## src/rtl/scan_demux_pkg.sv

```systemverilog
// scan_demux_pkg: shared constants, FSM state type and one-hot legality helper
// for consumers of the 4-phase scan interface.
package scan_demux_pkg;

    localparam int unsigned NSLOT = 4;
    localparam int unsigned IDX_W = 2;

    typedef enum logic {
        HUNT   = 1'b0,
        LOCKED = 1'b1
    } state_t;

    // True when exactly one bit of v is set.
    function automatic logic onehot4(input logic [NSLOT-1:0] v);
        return (v != '0) && ((v & (v - 4'd1)) == '0);
    endfunction

endpackage

```

## src/rtl/scan_demux_if.sv

```systemverilog
// scan_demux_if: scan bus (select lines + shared data) and the frame/status
// outputs of the receiver.
//   master: drives sel/data_in, observes the receiver outputs
//   slave : the receiver (scan_demux)
interface scan_demux_if #(
    parameter int unsigned W     = 4,
    parameter int unsigned ERR_W = 8
);
    logic [3:0]       sel;
    logic [W-1:0]     data_in;
    logic [4*W-1:0]   frame_out;
    logic             frame_valid;
    logic             locked;
    logic             err;
    logic [ERR_W-1:0] err_count;
    logic [1:0]       slot_idx;

    modport master (
        output sel, data_in,
        input  frame_out, frame_valid, locked, err, err_count, slot_idx
    );

    modport slave (
        input  sel, data_in,
        output frame_out, frame_valid, locked, err, err_count, slot_idx
    );
endinterface

```

## src/rtl/scan_demux_onehot_enc4.sv

```systemverilog
// onehot_enc4: combinational 4-line select encoder.
//   sel   : select lines
//   legal : exactly one line high
//   idx   : position of the high line (only meaningful when legal)
module onehot_enc4
    import scan_demux_pkg::*;
(
    input  logic [NSLOT-1:0] sel,
    output logic             legal,
    output logic [IDX_W-1:0] idx
);
    always_comb begin
        legal = onehot4(sel);
        idx   = '0;
        for (int unsigned i = 0; i < NSLOT; i++) begin
            if (sel[i]) idx = IDX_W'(i);
        end
    end
endmodule

```

## src/rtl/scan_demux.sv

```systemverilog
// scan_demux: receiving end of the 4-phase scan interface. Validates the
// select pattern, captures bus data per slot and publishes a 4-slot frame
// once per complete in-order scan.
//   CLK, RST : clock, synchronous active-high reset
//   bus      : scan_demux_if slave (sel, data_in in; frame_out, frame_valid,
//              locked, err, err_count, slot_idx out)
module scan_demux
    import scan_demux_pkg::*;
#(
    parameter int unsigned W     = 4,
    parameter int unsigned ERR_W = 8
) (
    input  logic      CLK,
    input  logic      RST,
    scan_demux_if.slave bus
);
    state_t             state, state_n;
    logic [IDX_W-1:0]   expected, expected_n;
    logic [3:0]         sel_prev;
    logic [W-1:0]       slot [NSLOT];
    logic [4*W-1:0]     frame_out;
    logic               frame_valid;
    logic               err;
    logic [ERR_W-1:0]   err_count;
    logic [IDX_W-1:0]   slot_idx;

    logic               legal;
    logic [IDX_W-1:0]   idx;
    logic               cap, publish, viol;

    onehot_enc4 u_enc (
        .sel   (bus.sel),
        .legal (legal),
        .idx   (idx)
    );

    always_comb begin
        state_n    = state;
        expected_n = expected;
        cap        = 1'b0;
        publish    = 1'b0;
        viol       = 1'b0;
        unique case (state)
            HUNT: begin
                if (bus.sel == 4'b0001) begin
                    cap        = 1'b1;
                    expected_n = 2'd1;
                    state_n    = LOCKED;
                end
            end
            LOCKED: begin
                if (legal && (bus.sel == sel_prev)) begin
                    cap = 1'b1;                    // dwell: overwrite, no advance
                end else if (legal && (idx == expected)) begin
                    cap        = 1'b1;
                    expected_n = expected + 2'd1;
                    publish    = (idx == 2'd3);
                end else begin
                    viol = 1'b1;
                    // A violating slot-0 select doubles as a fresh lock.
                    if (bus.sel == 4'b0001) begin
                        cap        = 1'b1;
                        expected_n = 2'd1;
                    end else begin
                        state_n = HUNT;
                    end
                end
            end
            default: state_n = HUNT;
        endcase
    end

    always_ff @(posedge CLK) begin
        if (RST) begin
            state       <= HUNT;
            expected    <= '0;
            sel_prev    <= '0;
            frame_out   <= '0;
            frame_valid <= 1'b0;
            err         <= 1'b0;
            err_count   <= '0;
            slot_idx    <= '0;
            for (int unsigned i = 0; i < NSLOT; i++) slot[i] <= '0;
        end else begin
            state       <= state_n;
            expected    <= expected_n;
            sel_prev    <= bus.sel;
            frame_valid <= publish;
            err         <= viol;
            if (legal) slot_idx <= idx;
            if (cap) slot[idx] <= bus.data_in;
            // Slot 3 is taken straight from the bus so the frame is out one cycle after it.
            if (publish) frame_out <= {bus.data_in, slot[2], slot[1], slot[0]};
            if (viol && (err_count != '1)) err_count <= err_count + 1'b1;
        end
    end

    assign bus.frame_out   = frame_out;
    assign bus.frame_valid = frame_valid;
    assign bus.locked      = (state == LOCKED);
    assign bus.err         = err;
    assign bus.err_count   = err_count;
    assign bus.slot_idx    = slot_idx;

endmodule

```

## src/flat_wrapper.sv

```systemverilog
// flat-port wrapper written by rule: the top's interface ports become plain ports
module scan_demux_flat import scan_demux_pkg::*;
#(
    parameter int unsigned W     = 4,
    parameter int unsigned ERR_W = 8
)
  (CLK, RST, bus_sel, bus_data_in, bus_frame_out, bus_frame_valid, bus_locked, bus_err, bus_err_count, bus_slot_idx);
  scan_demux_if #(.W(W), .ERR_W(ERR_W)) bus_i ();
  input  logic CLK;
  input  logic RST;
  input wire logic [$bits(bus_i.sel)-1:0] bus_sel;
  input wire logic [$bits(bus_i.data_in)-1:0] bus_data_in;
  output wire logic [$bits(bus_i.frame_out)-1:0] bus_frame_out;
  output wire logic [$bits(bus_i.frame_valid)-1:0] bus_frame_valid;
  output wire logic [$bits(bus_i.locked)-1:0] bus_locked;
  output wire logic [$bits(bus_i.err)-1:0] bus_err;
  output wire logic [$bits(bus_i.err_count)-1:0] bus_err_count;
  output wire logic [$bits(bus_i.slot_idx)-1:0] bus_slot_idx;
  assign bus_i.sel = bus_sel;
  assign bus_i.data_in = bus_data_in;
  assign bus_frame_out = bus_i.frame_out;
  assign bus_frame_valid = bus_i.frame_valid;
  assign bus_locked = bus_i.locked;
  assign bus_err = bus_i.err;
  assign bus_err_count = bus_i.err_count;
  assign bus_slot_idx = bus_i.slot_idx;
  scan_demux #(.W(W), .ERR_W(ERR_W)) u_core (.CLK(CLK), .RST(RST), .bus(bus_i));
endmodule
```

## config.mk

```make
export PLATFORM = asap7
export DESIGN_NAME = scan_demux_flat
export DESIGN_NICKNAME = d
export VERILOG_FILES = /design/src/rtl/scan_demux_pkg.sv /design/src/rtl/scan_demux_if.sv /design/src/rtl/scan_demux_onehot_enc4.sv /design/src/rtl/scan_demux.sv /design/src/flat_wrapper.sv
export SDC_FILE = /design/constraint.sdc
export NUM_CORES = 1
export LEC_CHECK = 0
export BUFFER_PORTS_ARGS = -buffer_cell BUFx2_ASAP7_75t_R
export CAP_MARGIN = 10
export CORE_UTILIZATION = 51
export CORNER = TC
export CTS_BUF_LIST = BUFx16f_ASAP7_75t_R
export DETAILED_ROUTE_END_ITERATION = 6
export PLACE_DENSITY = 0.77
export REMOVE_ABC_BUFFERS = 1
export SYNTH_ARGS = -nofsm -noshare
export SYNTH_HDL_FRONTEND = slang
export SYNTH_HIERARCHICAL = 1
export SYNTH_MINIMUM_KEEP_SIZE = 0
export SYNTH_SLANG_ARGS = --single-unit
```

## constraint.sdc

```tcl
# times in ps, capacitances in fF
create_clock -name CLK -period 330 [get_ports CLK]
set_input_delay 33 -clock CLK [delete_from_list [all_inputs] [get_ports CLK]]
set_output_delay 33 -clock CLK [all_outputs]
set_load 2 [all_outputs]
```

==> results of run 1 <==
==> flip-flops by register name (all words and copies together) (netlist names), 2 cells and up <==
name / count
u_core/bus.slot_idx: 2
u_core/slot: 12
u_core/sel_prev: 4
u_core/bus.frame_out: 16
u_core/expected: 2
u_core/bus.err_count: 8
==> cells by family after synthesis <==
kind of cell,count (synthesis),share of synthesized area (%)
simple gates,64,19.95
xor+xnor,10,5.429
compound gates,57,20.42
flops,47,43.62
buf+inv,64,10.58
==> Yosys cell counts (all sizes together) <==
cell type	number
OA21	2
BUF	12
AND5	1
AND3	3
OR4	8
OR2	4
AO32	4
AOI22	1
OR3	7
AOI211	1
NOR2	9
NAND3	1
AO21	10
AND2	7
AOI21	2
XNOR2	4
OA211	31
NOR3	2
XOR2	6
INV	52
NAND2	20
AND4	2
OAI21	6
DFFHQN	47
==> worst paths after layout <==
kind / start / endpoint / slack (ps) / cells past startpoint
setup / recovery: bus_sel[2] / u_core/bus.err_count[4] / 39 / 11
hold / removal: bus_sel[2] / u_core/sel_prev[2] / 19 / 2
setup reg to reg: u_core/expected[1] / u_core/bus.frame_out[11] / 47 / 6
hold reg to reg: u_core/bus.err_count[7] / u_core/bus.err_count[7] / 60 / 1
==> critical path, delay by kind of cell <==
family	cells	cell delay, ps
AO/OA/AOI/OAI	2	48
AND/OR/NAND/NOR	4	129
buffers and inverters	5	112
==> power by group <==
| part | leakage, nW | internal (mW) | total, mW | switching [mW] |
|---|---|---|---|---|
| registers | 10.3 | 0.173 | 0.174 | 0.00115 |
| clock network | 2.81 | 0.109 | 0.175 | 0.0664 |
| logic | 25.1 | 0.0125 | 0.0273 | 0.0148 |
==> metrics by stage <==
stage / hold WS [ps] / instance area [um^2] / worst slack [ps] / std cells / TNS (ps)
floorplan: 27.71 / 30.37 / -66.61 / 230 / -1096
global placement: 58.46 / 36.55 / 1.314 / 341 / 0
detailed placement: 58.56 / 36.55 / 0.1533 / 341 / 0
CTS: 18.73 / 38.39 / 40.15 / 349 / 0
global route: 17.80 / 38.39 / 32.07 / 349 / 0
finish: 19.22 / 38.39 / 39.18 / 349 / 0
==> metal layers <==
metal  wire length [um]  share of wire (%)  up-vias
M6                    0                  0        0
M1                    -                  -      882
M4                   47                9.4       20
M3                  239                 48      117
M7                    0                  0        -
M5                   19                3.8        0
M2                  195                 39     1097
==> layout make-up <==
type	instances	area, um^2	area share, %
Multi-Input combinational cell	131	14.39	37.49
Sequential cell	47	13.71	35.70
Timing Repair Buffer	55	4.549	11.85
Inverter	52	2.274	5.925
Tap cell	56	1.633	4.254
Clock buffer	5	1.604	4.178
Clock inverter	3	0.2333	0.6077
==> flow_summary.json, run 1 <==
{
  "slowest_delay_ps": 45,
  "overflow": 0,
  "slew_violations": 0,
  "drc": 0,
  "cts_setup_buffers": 0,
  "num_vias": 2116,
  "cp_common_cell": "BUFx3",
  "busiest_layer": "M2",
  "clock_skew_ps": 2.715,
  "crit_chain": "BUFx2 -> INVx1 -> OR4x2 -> NAND3x1 -> BUFx3 -> AND5x2 -> BUFx6f -> OR4x1 -> BUFx3 -> OAI21x1 -> OA211x2",
  "grt_pass1_vias": 1973,
  "port_buffers": 38,
  "ys_ff_latch": 47,
  "yosysSeqAreaShare_pct": 43.62,
  "min_period_ps": 290.8,
  "wl_um": 501,
  "clock_path_buffers": 2,
  "n_fill_cell": 317,
  "cts_hold_buf": 0,
  "cts-root-buf": "BUFx16f",
  "grt_start_max_net_pins": 27,
  "die_height_um": 9.849,
  "power_density_nw_per_um2": 9800,
  "yosysWarnings": 58,
  "routedWlPerCell_um": 1.436,
  "drive_above_1_share_pct": 38.23,
  "slowest_stage": "OR4x2",
  "via_per_inst": 6.063,
  "synth.area.top_cells": "DFFHQNx1 (44%), OA211x2 (12%), INVx1 (7.2%)",
  "design.portCount": 39,
  "crit_type": "input pin to flip-flop",
  "fp-row-count": 28,
  "cts_tree": "built",
  "finish.utilization_pct": 65.30,
  "drv_cap": 0,
  "crit_path_start_kind": "input pin",
  "h-tree-depth": 2,
  "final_antenna_net_count": 0,
  "m4_usage_pct": 2.538,
  "m3_usage_pct": 12.56,
  "final_cell_mix": "INVx1 (52), DFFHQNx1 (47), BUFx2 (38)",
  "setup_viol_count_final": 0,
  "grt_first_pass_wirelength_um": 848,
  "period_share_pct": 88.13,
  "yosysTopAreaCell": "DFFHQNx1",
  "gp_congestion": 0.5251,
  "diodes": 0,
  "die_w_um": 9.849,
  "max_freq_ghz": 3.439,
  "ir_drop_mv": 4.084,
  "clock_sinks": 47,
  "grt_util_m2_pct": 14.58,
  "hpwl_um": 375,
  "leakage_nw": 38.26,
  "power.total_mw": 0.3762,
  "status": "completed",
  "synthCells": 242,
  "syn_area_um2": 31.42,
  "avgSynthCellArea_um2": 0.1298,
  "cp_max_fo": 7,
  "cts_buffers": 5,
  "dr.pass1.iters": 4,
  "synth.top_cell.area_share_pct": 43.62,
  "clk_latency_ps": 40,
  "grt_usage_pct": 6.577,
  "cp-end-kind": "flip-flop",
  "worstHoldPathType": "input pin to flip-flop",
  "core_area_um2": 58.79,
  "hold_viol_final": 0,
  "drt_iter0_markers": 30,
  "arrival_ps": 325,
  "path_clk_slew_ps": 12,
  "required_ps": 364,
  "synthDistinctLibCells": 31,
  "worst_pin_slew_ps": 64.83,
  "start_util_pct": 53.45,
  "max_slew_margin_pct": 79.74,
  "dieArea_um2": 97.00,
  "nets": 302,
  "cts_resized": 0,
  "rsz0062_at_grt": "false",
  "final_common_cell": "INVx1",
  "syn2layout_area_growth_pct": 22.18
}
No activity file was read; power rests on OpenSTA's default activity.
==> run 2, diff against run 1 <==
--- a/config.mk
+++ b/config.mk
@@ -9,7 +9,6 @@
 export CAP_MARGIN = 10
 export CORE_UTILIZATION = 51
 export CORNER = TC
-export CTS_BUF_LIST = BUFx16f_ASAP7_75t_R
 export DETAILED_ROUTE_END_ITERATION = 6
 export PLACE_DENSITY = 0.77
 export REMOVE_ABC_BUFFERS = 1
==> flow_summary.json, run 2 (synthesized netlist as in run 1, its figures left out) <==
{
  "status": "completed",
  "grt_usage_pct": 6.723,
  "path_clk_slew_ps": 44,
  "final_antenna_net_count": 0,
  "cts_resized": 0,
  "crit_type": "flip-flop to flip-flop",
  "gp_congestion": 0.5251,
  "crit_buf_inv": 1,
  "drv_cap": 0,
  "clock_path_buffers": 2,
  "design.portCount": 39,
  "m3WireLength_um": 232,
  "grt_first_pass_wirelength_um": 859,
  "tns_ps": 0,
  "cts_tree": "built",
  "syn2layout_area_growth_pct": 20.32,
  "ir_drop_mv": 2.039,
  "slowest_delay_ps": 78,
  "dieArea_um2": 97.00,
  "nets": 309,
  "power_density_nw_per_um2": 7574,
  "drive_above_1_share_pct": 39.67,
  "reg_top3": "u_core/bus.frame_out: 16 flops, u_core/slot: 12 flops, u_core/bus.err_count: 8 flops",
  "n_fill_cell": 321,
  "die_w_um": 9.849,
  "max_slew_margin_pct": 79.94,
  "crit_path_start_kind": "flip-flop",
  "hold_slack_ps": 11.61,
  "wl_m4_um": 44,
  "slowest_stage": "DFFHQNx1",
  "cts_setup_buffers": 0,
  "cp-end-kind": "flip-flop",
  "num_vias": 2120,
  "final_common_cell": "INVx1",
  "arrival_ps": 336,
  "clock_sinks": 47,
  "rsz0062_at_grt": "false",
  "worst_pin_slew_ps": 64.20,
  "die_height_um": 9.849,
  "grt_pass1_vias": 2003,
  "max_freq_ghz": 3.440,
  "min_period_ps": 290.7,
  "regMostFlops": "u_core/bus.frame_out",
  "cts_buffers": 5,
  "clk_latency_ps": 57,
  "setup_viol_count_final": 0,
  "worstHoldPathType": "input pin to flip-flop",
  "multi_input_area_um2": 14.39,
  "final_cell_mix": "INVx1 (52), BUFx2 (50), DFFHQNx1 (47)",
  "hpwl_um": 375,
  "diodes": 0,
  "period_share_pct": 88.08,
  "largest_reg_flops": 16,
  "ff_latch_area_um2": 13.71,
  "start_util_pct": 53.45,
  "leakage_nw": 36.78,
  "post_dp_cell_area_um2": 36.55,
  "design_area_um2": 37.81,
  "m2_length_um": 200,
  "worst_slack_ps": 39.34,
  "cts_hold_buf": 7,
  "routedWlPerCell_um": 1.407,
  "port_buffers": 38,
  "core_area_um2": 58.79,
  "cp_common_cell": "OR4x1",
  "wl_um": 501,
  "drt_iter0_markers": 58,
  "slew_violations": 0,
  "dr.pass1.iters": 2,
  "overflow": 0,
  "fp-row-count": 28,
  "h-tree-depth": 2,
  "drc": 0,
  "crit_chain": "XNOR2x1 -> OR4x1 -> OR4x1 -> BUFx6f -> NAND2x1 -> OA211x2",
  "via_per_inst": 5.955,
  "grt_start_max_net_pins": 27,
  "cp_max_fo": 20,
  "hold_viol_final": 0,
  "clock_skew_ps": 5.397,
  "post-place-ws_ps": 0.1533,
  "cts-root-buf": "BUFx2",
  "crit_family": "simple AND/OR/NAND/NOR gates",
  "required_ps": 375
}
==> run 2: worst min-delay path, delay by kind of cell <==
family | cells | cell delay (ps)
buf+inv | 2 | 36
simple gates | 1 | 20
==> run 2: worst paths after layout <==
kind,start,end,slack (ps),cells after the start
worst max-delay path,u_core/expected[1],u_core/bus.frame_out[10],39,6
worst min register to register,u_core/bus.err_count[7],u_core/bus.err_count[7],58,1
worst max register to register,u_core/expected[1],u_core/bus.frame_out[10],39,6
worst min-delay path,bus_sel[2],u_core/sel_prev[2],12,3
==> run 2: metrics by stage <==
| step | power (mW) | utilization [%] | std cells |
|---|---|---|---|
| 2_1_floorplan | 0.1936 | - | 230 |
| 3_3_place_gp | 0.2052 | 62.18 | 341 |
| 3_5_place_dp | 0.2054 | 62.18 | 341 |
| 4_1_cts | 0.2877 | 64.31 | 356 |
| 5_1_grt | 0.2930 | 64.31 | 356 |
| 6_report | 0.2863 | 64.31 | 356 |
==> run 2: final cells by class <==
class | instances | area share, %
Clock buffer | 6 | 1.504
Clock inverter | 2 | 0.4628
Inverter | 52 | 6.016
Multi-Input combinational cell | 131 | 38.06
Sequential cell | 47 | 36.25
Tap cell | 56 | 4.319
Timing Repair Buffer | 62 | 13.38
==> run 2: where the power goes <==
group	switching, mW	leakage (nW)	total (mW)	internal [mW]
Sequential	0.00114	10.3	0.170	0.169
Combinational	0.0150	25.6	0.0286	0.0135
Clock	0.0559	0.853	0.0874	0.0315
Total	0.0721	36.8	0.286	0.214
==> run 2: per-layer routing <==
layer / vias up / share of wire (%) / track usage [%]
M1: 897 / - / -
M2: 1093 / 40 / 15.03
M5: 0 / 4.6 / 3.122
M3: 106 / 46 / 12.43
M4: 24 / 8.8 / 2.414
M7: - / 0 / 0
M6: 0 / 0 / 0
==> run 3, diff against run 2 <==
--- a/config.mk
+++ b/config.mk
@@ -5,12 +5,13 @@
 export SDC_FILE = /design/constraint.sdc
 export NUM_CORES = 1
 export LEC_CHECK = 0
+export ABC_AREA = 1
 export BUFFER_PORTS_ARGS = -buffer_cell BUFx2_ASAP7_75t_R
 export CAP_MARGIN = 10
-export CORE_UTILIZATION = 51
+export CORE_UTILIZATION = 52
 export CORNER = TC
 export DETAILED_ROUTE_END_ITERATION = 6
-export PLACE_DENSITY = 0.77
+export PLACE_DENSITY = 0.78
 export REMOVE_ABC_BUFFERS = 1
 export SYNTH_ARGS = -nofsm -noshare
 export SYNTH_HDL_FRONTEND = slang
==> flow_summary.json, run 3 <==
{
  "ir_drop_mv": 2.308,
  "grt_pass1_vias": 2170,
  "tns_ps": 0,
  "worst_pin_slew_ps": 81.47,
  "syn_area_um2": 35.77,
  "hpwl_um": 413.9,
  "syn2layout_area_growth_pct": 16.51,
  "power_density_nw_per_um2": 8359,
  "leakage_nw": 37.82,
  "yosysTopAreaCell": "DFFHQNx1",
  "cts-root-buf": "BUFx2",
  "grt_usage_pct": 6.454,
  "dr.pass1.iters": 4,
  "cp-end-kind": "flip-flop",
  "cts_hold_buf": 6,
  "period_share_pct": 89.00,
  "final_antenna_net_count": 0,
  "num_vias": 2127,
  "yosys.cell_count.top_type": "INVx1",
  "yosys_most_used_dff": "DFFHQNx1",
  "cts_resized": 0,
  "cts_setup_buffers": 0,
  "clkPwrFrac_pct": 41.4,
  "reg_top3": "u_core/bus.frame_out: 16 flops, u_core/slot: 12 flops, u_core/bus.err_count: 8 flops",
  "clock_skew_ps": 5.668,
  "sw_frac_of_total_pct": 22.46,
  "max_slew_margin_pct": 74.54,
  "regMostFlops": "u_core/bus.frame_out",
  "wl_um": 510,
  "setup_viol_count_final": 0,
  "status": "completed",
  "synthDistinctLibCells": 33,
  "largest_reg_flops": 16,
  "core_area_um2": 66.92,
  "min_period_ps": 293.7,
  "hold_viol_final": 0,
  "cts_buffers": 5,
  "n_fill_cell": 357,
  "yosysWarnings": 58,
  "clk_latency_ps": 56,
  "grt_first_pass_wirelength_um": 916,
  "design.portCount": 39,
  "synth.area.top_cells": "DFFHQNx1 (38%), NAND2x1 (9.3%), OAI21x1 (7.8%)",
  "crit_path_start_kind": "flip-flop",
  "die_w_um": 10.29,
  "worst_slack_ps": 36.31,
  "async_reset_ff_share_pct": 0,
  "p_sw_mw": 0.07822,
  "synth.top_cell.area_share_pct": 38.32,
  "drt_iter0_markers": 29,
  "synthTopCellsByCount": "INVx1 (48), DFFHQNx1 (47), NAND2x1 (38), OAI21x1 (24), AOI21x1 (21)",
  "seq_power_share_pct": 48.9,
  "ys_ff_latch": 47,
  "port_buffers": 38,
  "clock_sinks": 47,
  "nets": 329,
  "required_ps": 372,
  "path_clk_slew_ps": 44,
  "via_per_inst": 5.597,
  "combPwrFrac_pct": 9.7,
  "final_cell_mix": "BUFx2 (49), INVx1 (48), DFFHQNx1 (47)",
  "drc": 0,
  "yosysSeqAreaShare_pct": 38.32,
  "synthCells": 269,
  "gp_congestion": 0.5176,
  "start_util_pct": 53.44,
  "fp-row-count": 30,
  "max_freq_ghz": 3.405,
  "internal_power_mw": 0.2700,
  "overflow": 0,
  "placed_cells": 366,
  "arrival_ps": 336,
  "post_dp_cell_area_um2": 39.79,
  "cts_tree": "built",
  "final_common_cell": "BUFx2",
  "drive_above_1_share_pct": 33.13,
  "crit_type": "flip-flop to flip-flop",
  "avgSynthCellArea_um2": 0.1330,
  "rsz0062_at_grt": "false",
  "grt_start_max_net_pins": 16,
  "dieArea_um2": 105.9,
  "cp_max_fo": 12,
  "stdcell_count": 380,
  "routedWlPerCell_um": 1.342,
  "slew_violations": 0,
  "design_area_um2": 41.67,
  "drv_cap": 0,
  "diodes": 0,
  "power.total_mw": 0.3483,
  "worstHoldPathType": "input pin to flip-flop",
  "die_height_um": 10.29,
  "clock_path_buffers": 2,
  "post-place-ws_ps": 22.22,
  "h-tree-depth": 2
}
-- run 3: cell types whose count changed in the layout (fill, tap and decap cells not counted), moves of 6 or more --
cell / change
OR3x1: -6
OAI21x1: +18
AO21x1: -7
NOR2x2: +7
OA211x2: -28
INVx2: +8
OR4x1: -7
NAND2x1: +18
NAND3x1: +8
AOI21x1: +19
-- run 3: cell families after synthesis --
kind of cell    after synthesis  share of synthesized area, %
compound gates               55                         18.63
xor+xnor                     12                         5.503
buf+inv                      67                         10.97
flops                        47                         38.32
simple gates                 88                         26.58
-- run 3: final timing paths --
check / start / cells past startpoint / to / slack (ps)
setup / recovery: u_core/sel_prev[3] / 10 / u_core/bus.frame_out[2] / 36
hold / removal: bus_sel[2] / 2 / u_core/sel_prev[2] / 2
setup reg to reg: u_core/sel_prev[3] / 10 / u_core/bus.frame_out[2] / 36
hold reg to reg: u_core/slot[0][1] / 1 / u_core/slot[0][1] / 50
-- run 3: final cells by class --
class / count / area, um^2 / share of cell area (%)
clock buffers: 8 / 1.443 / 3.464
inverters: 57 / 2.639 / 6.333
multi-input cells: 155 / 18.14 / 43.53
flip-flops and latches: 47 / 13.71 / 32.89
well taps: 60 / 1.750 / 4.199
repair buffers: 53 / 3.995 / 9.587
-- run 3: metal layers --
layer / vias up / GRT usage (%) / wire length (um)
M7: - / 0 / 0
M3: 73 / 12.54 / 243
M4: 31 / 2.058 / 25
M1: 914 / - / -
M6: 0 / 0 / 0
M5: 0 / 2.609 / 23
M2: 1109 / 14.30 / 218
-- run 3: worst max-delay path, cell delays in order, from the launching register on --
cell	delay [ps]
DFFHQNx1	61
XNOR2x2	38
NOR2x1	13
INVx2	13
NOR2x2	17
INVx3	14
AND3x4	28
NAND2x2	30
BUFx3	37
NAND2x1	13
AOI21x1	12
-- run 3: power by group through the flow --
stage / combinational [mW] / sequential, mW / clock (mW)
global placement: 0.0324 / 0.178 / 0
global route: 0.0354 / 0.170 / 0.150
detailed placement: 0.0327 / 0.178 / 0
floorplan: 0.0215 / 0.178 / 0
finish: 0.0337 / 0.170 / 0.144
CTS: 0.0340 / 0.170 / 0.146
-- run 3: through the flow --
step / util, % / hold slack [ps]
floorplan: - / 27.71
global placement: 59.46 / 51.71
detailed placement: 59.46 / 52.10
CTS: 62.27 / 0.7162
global route: 62.27 / 0.07513
finish: 62.27 / 2.434
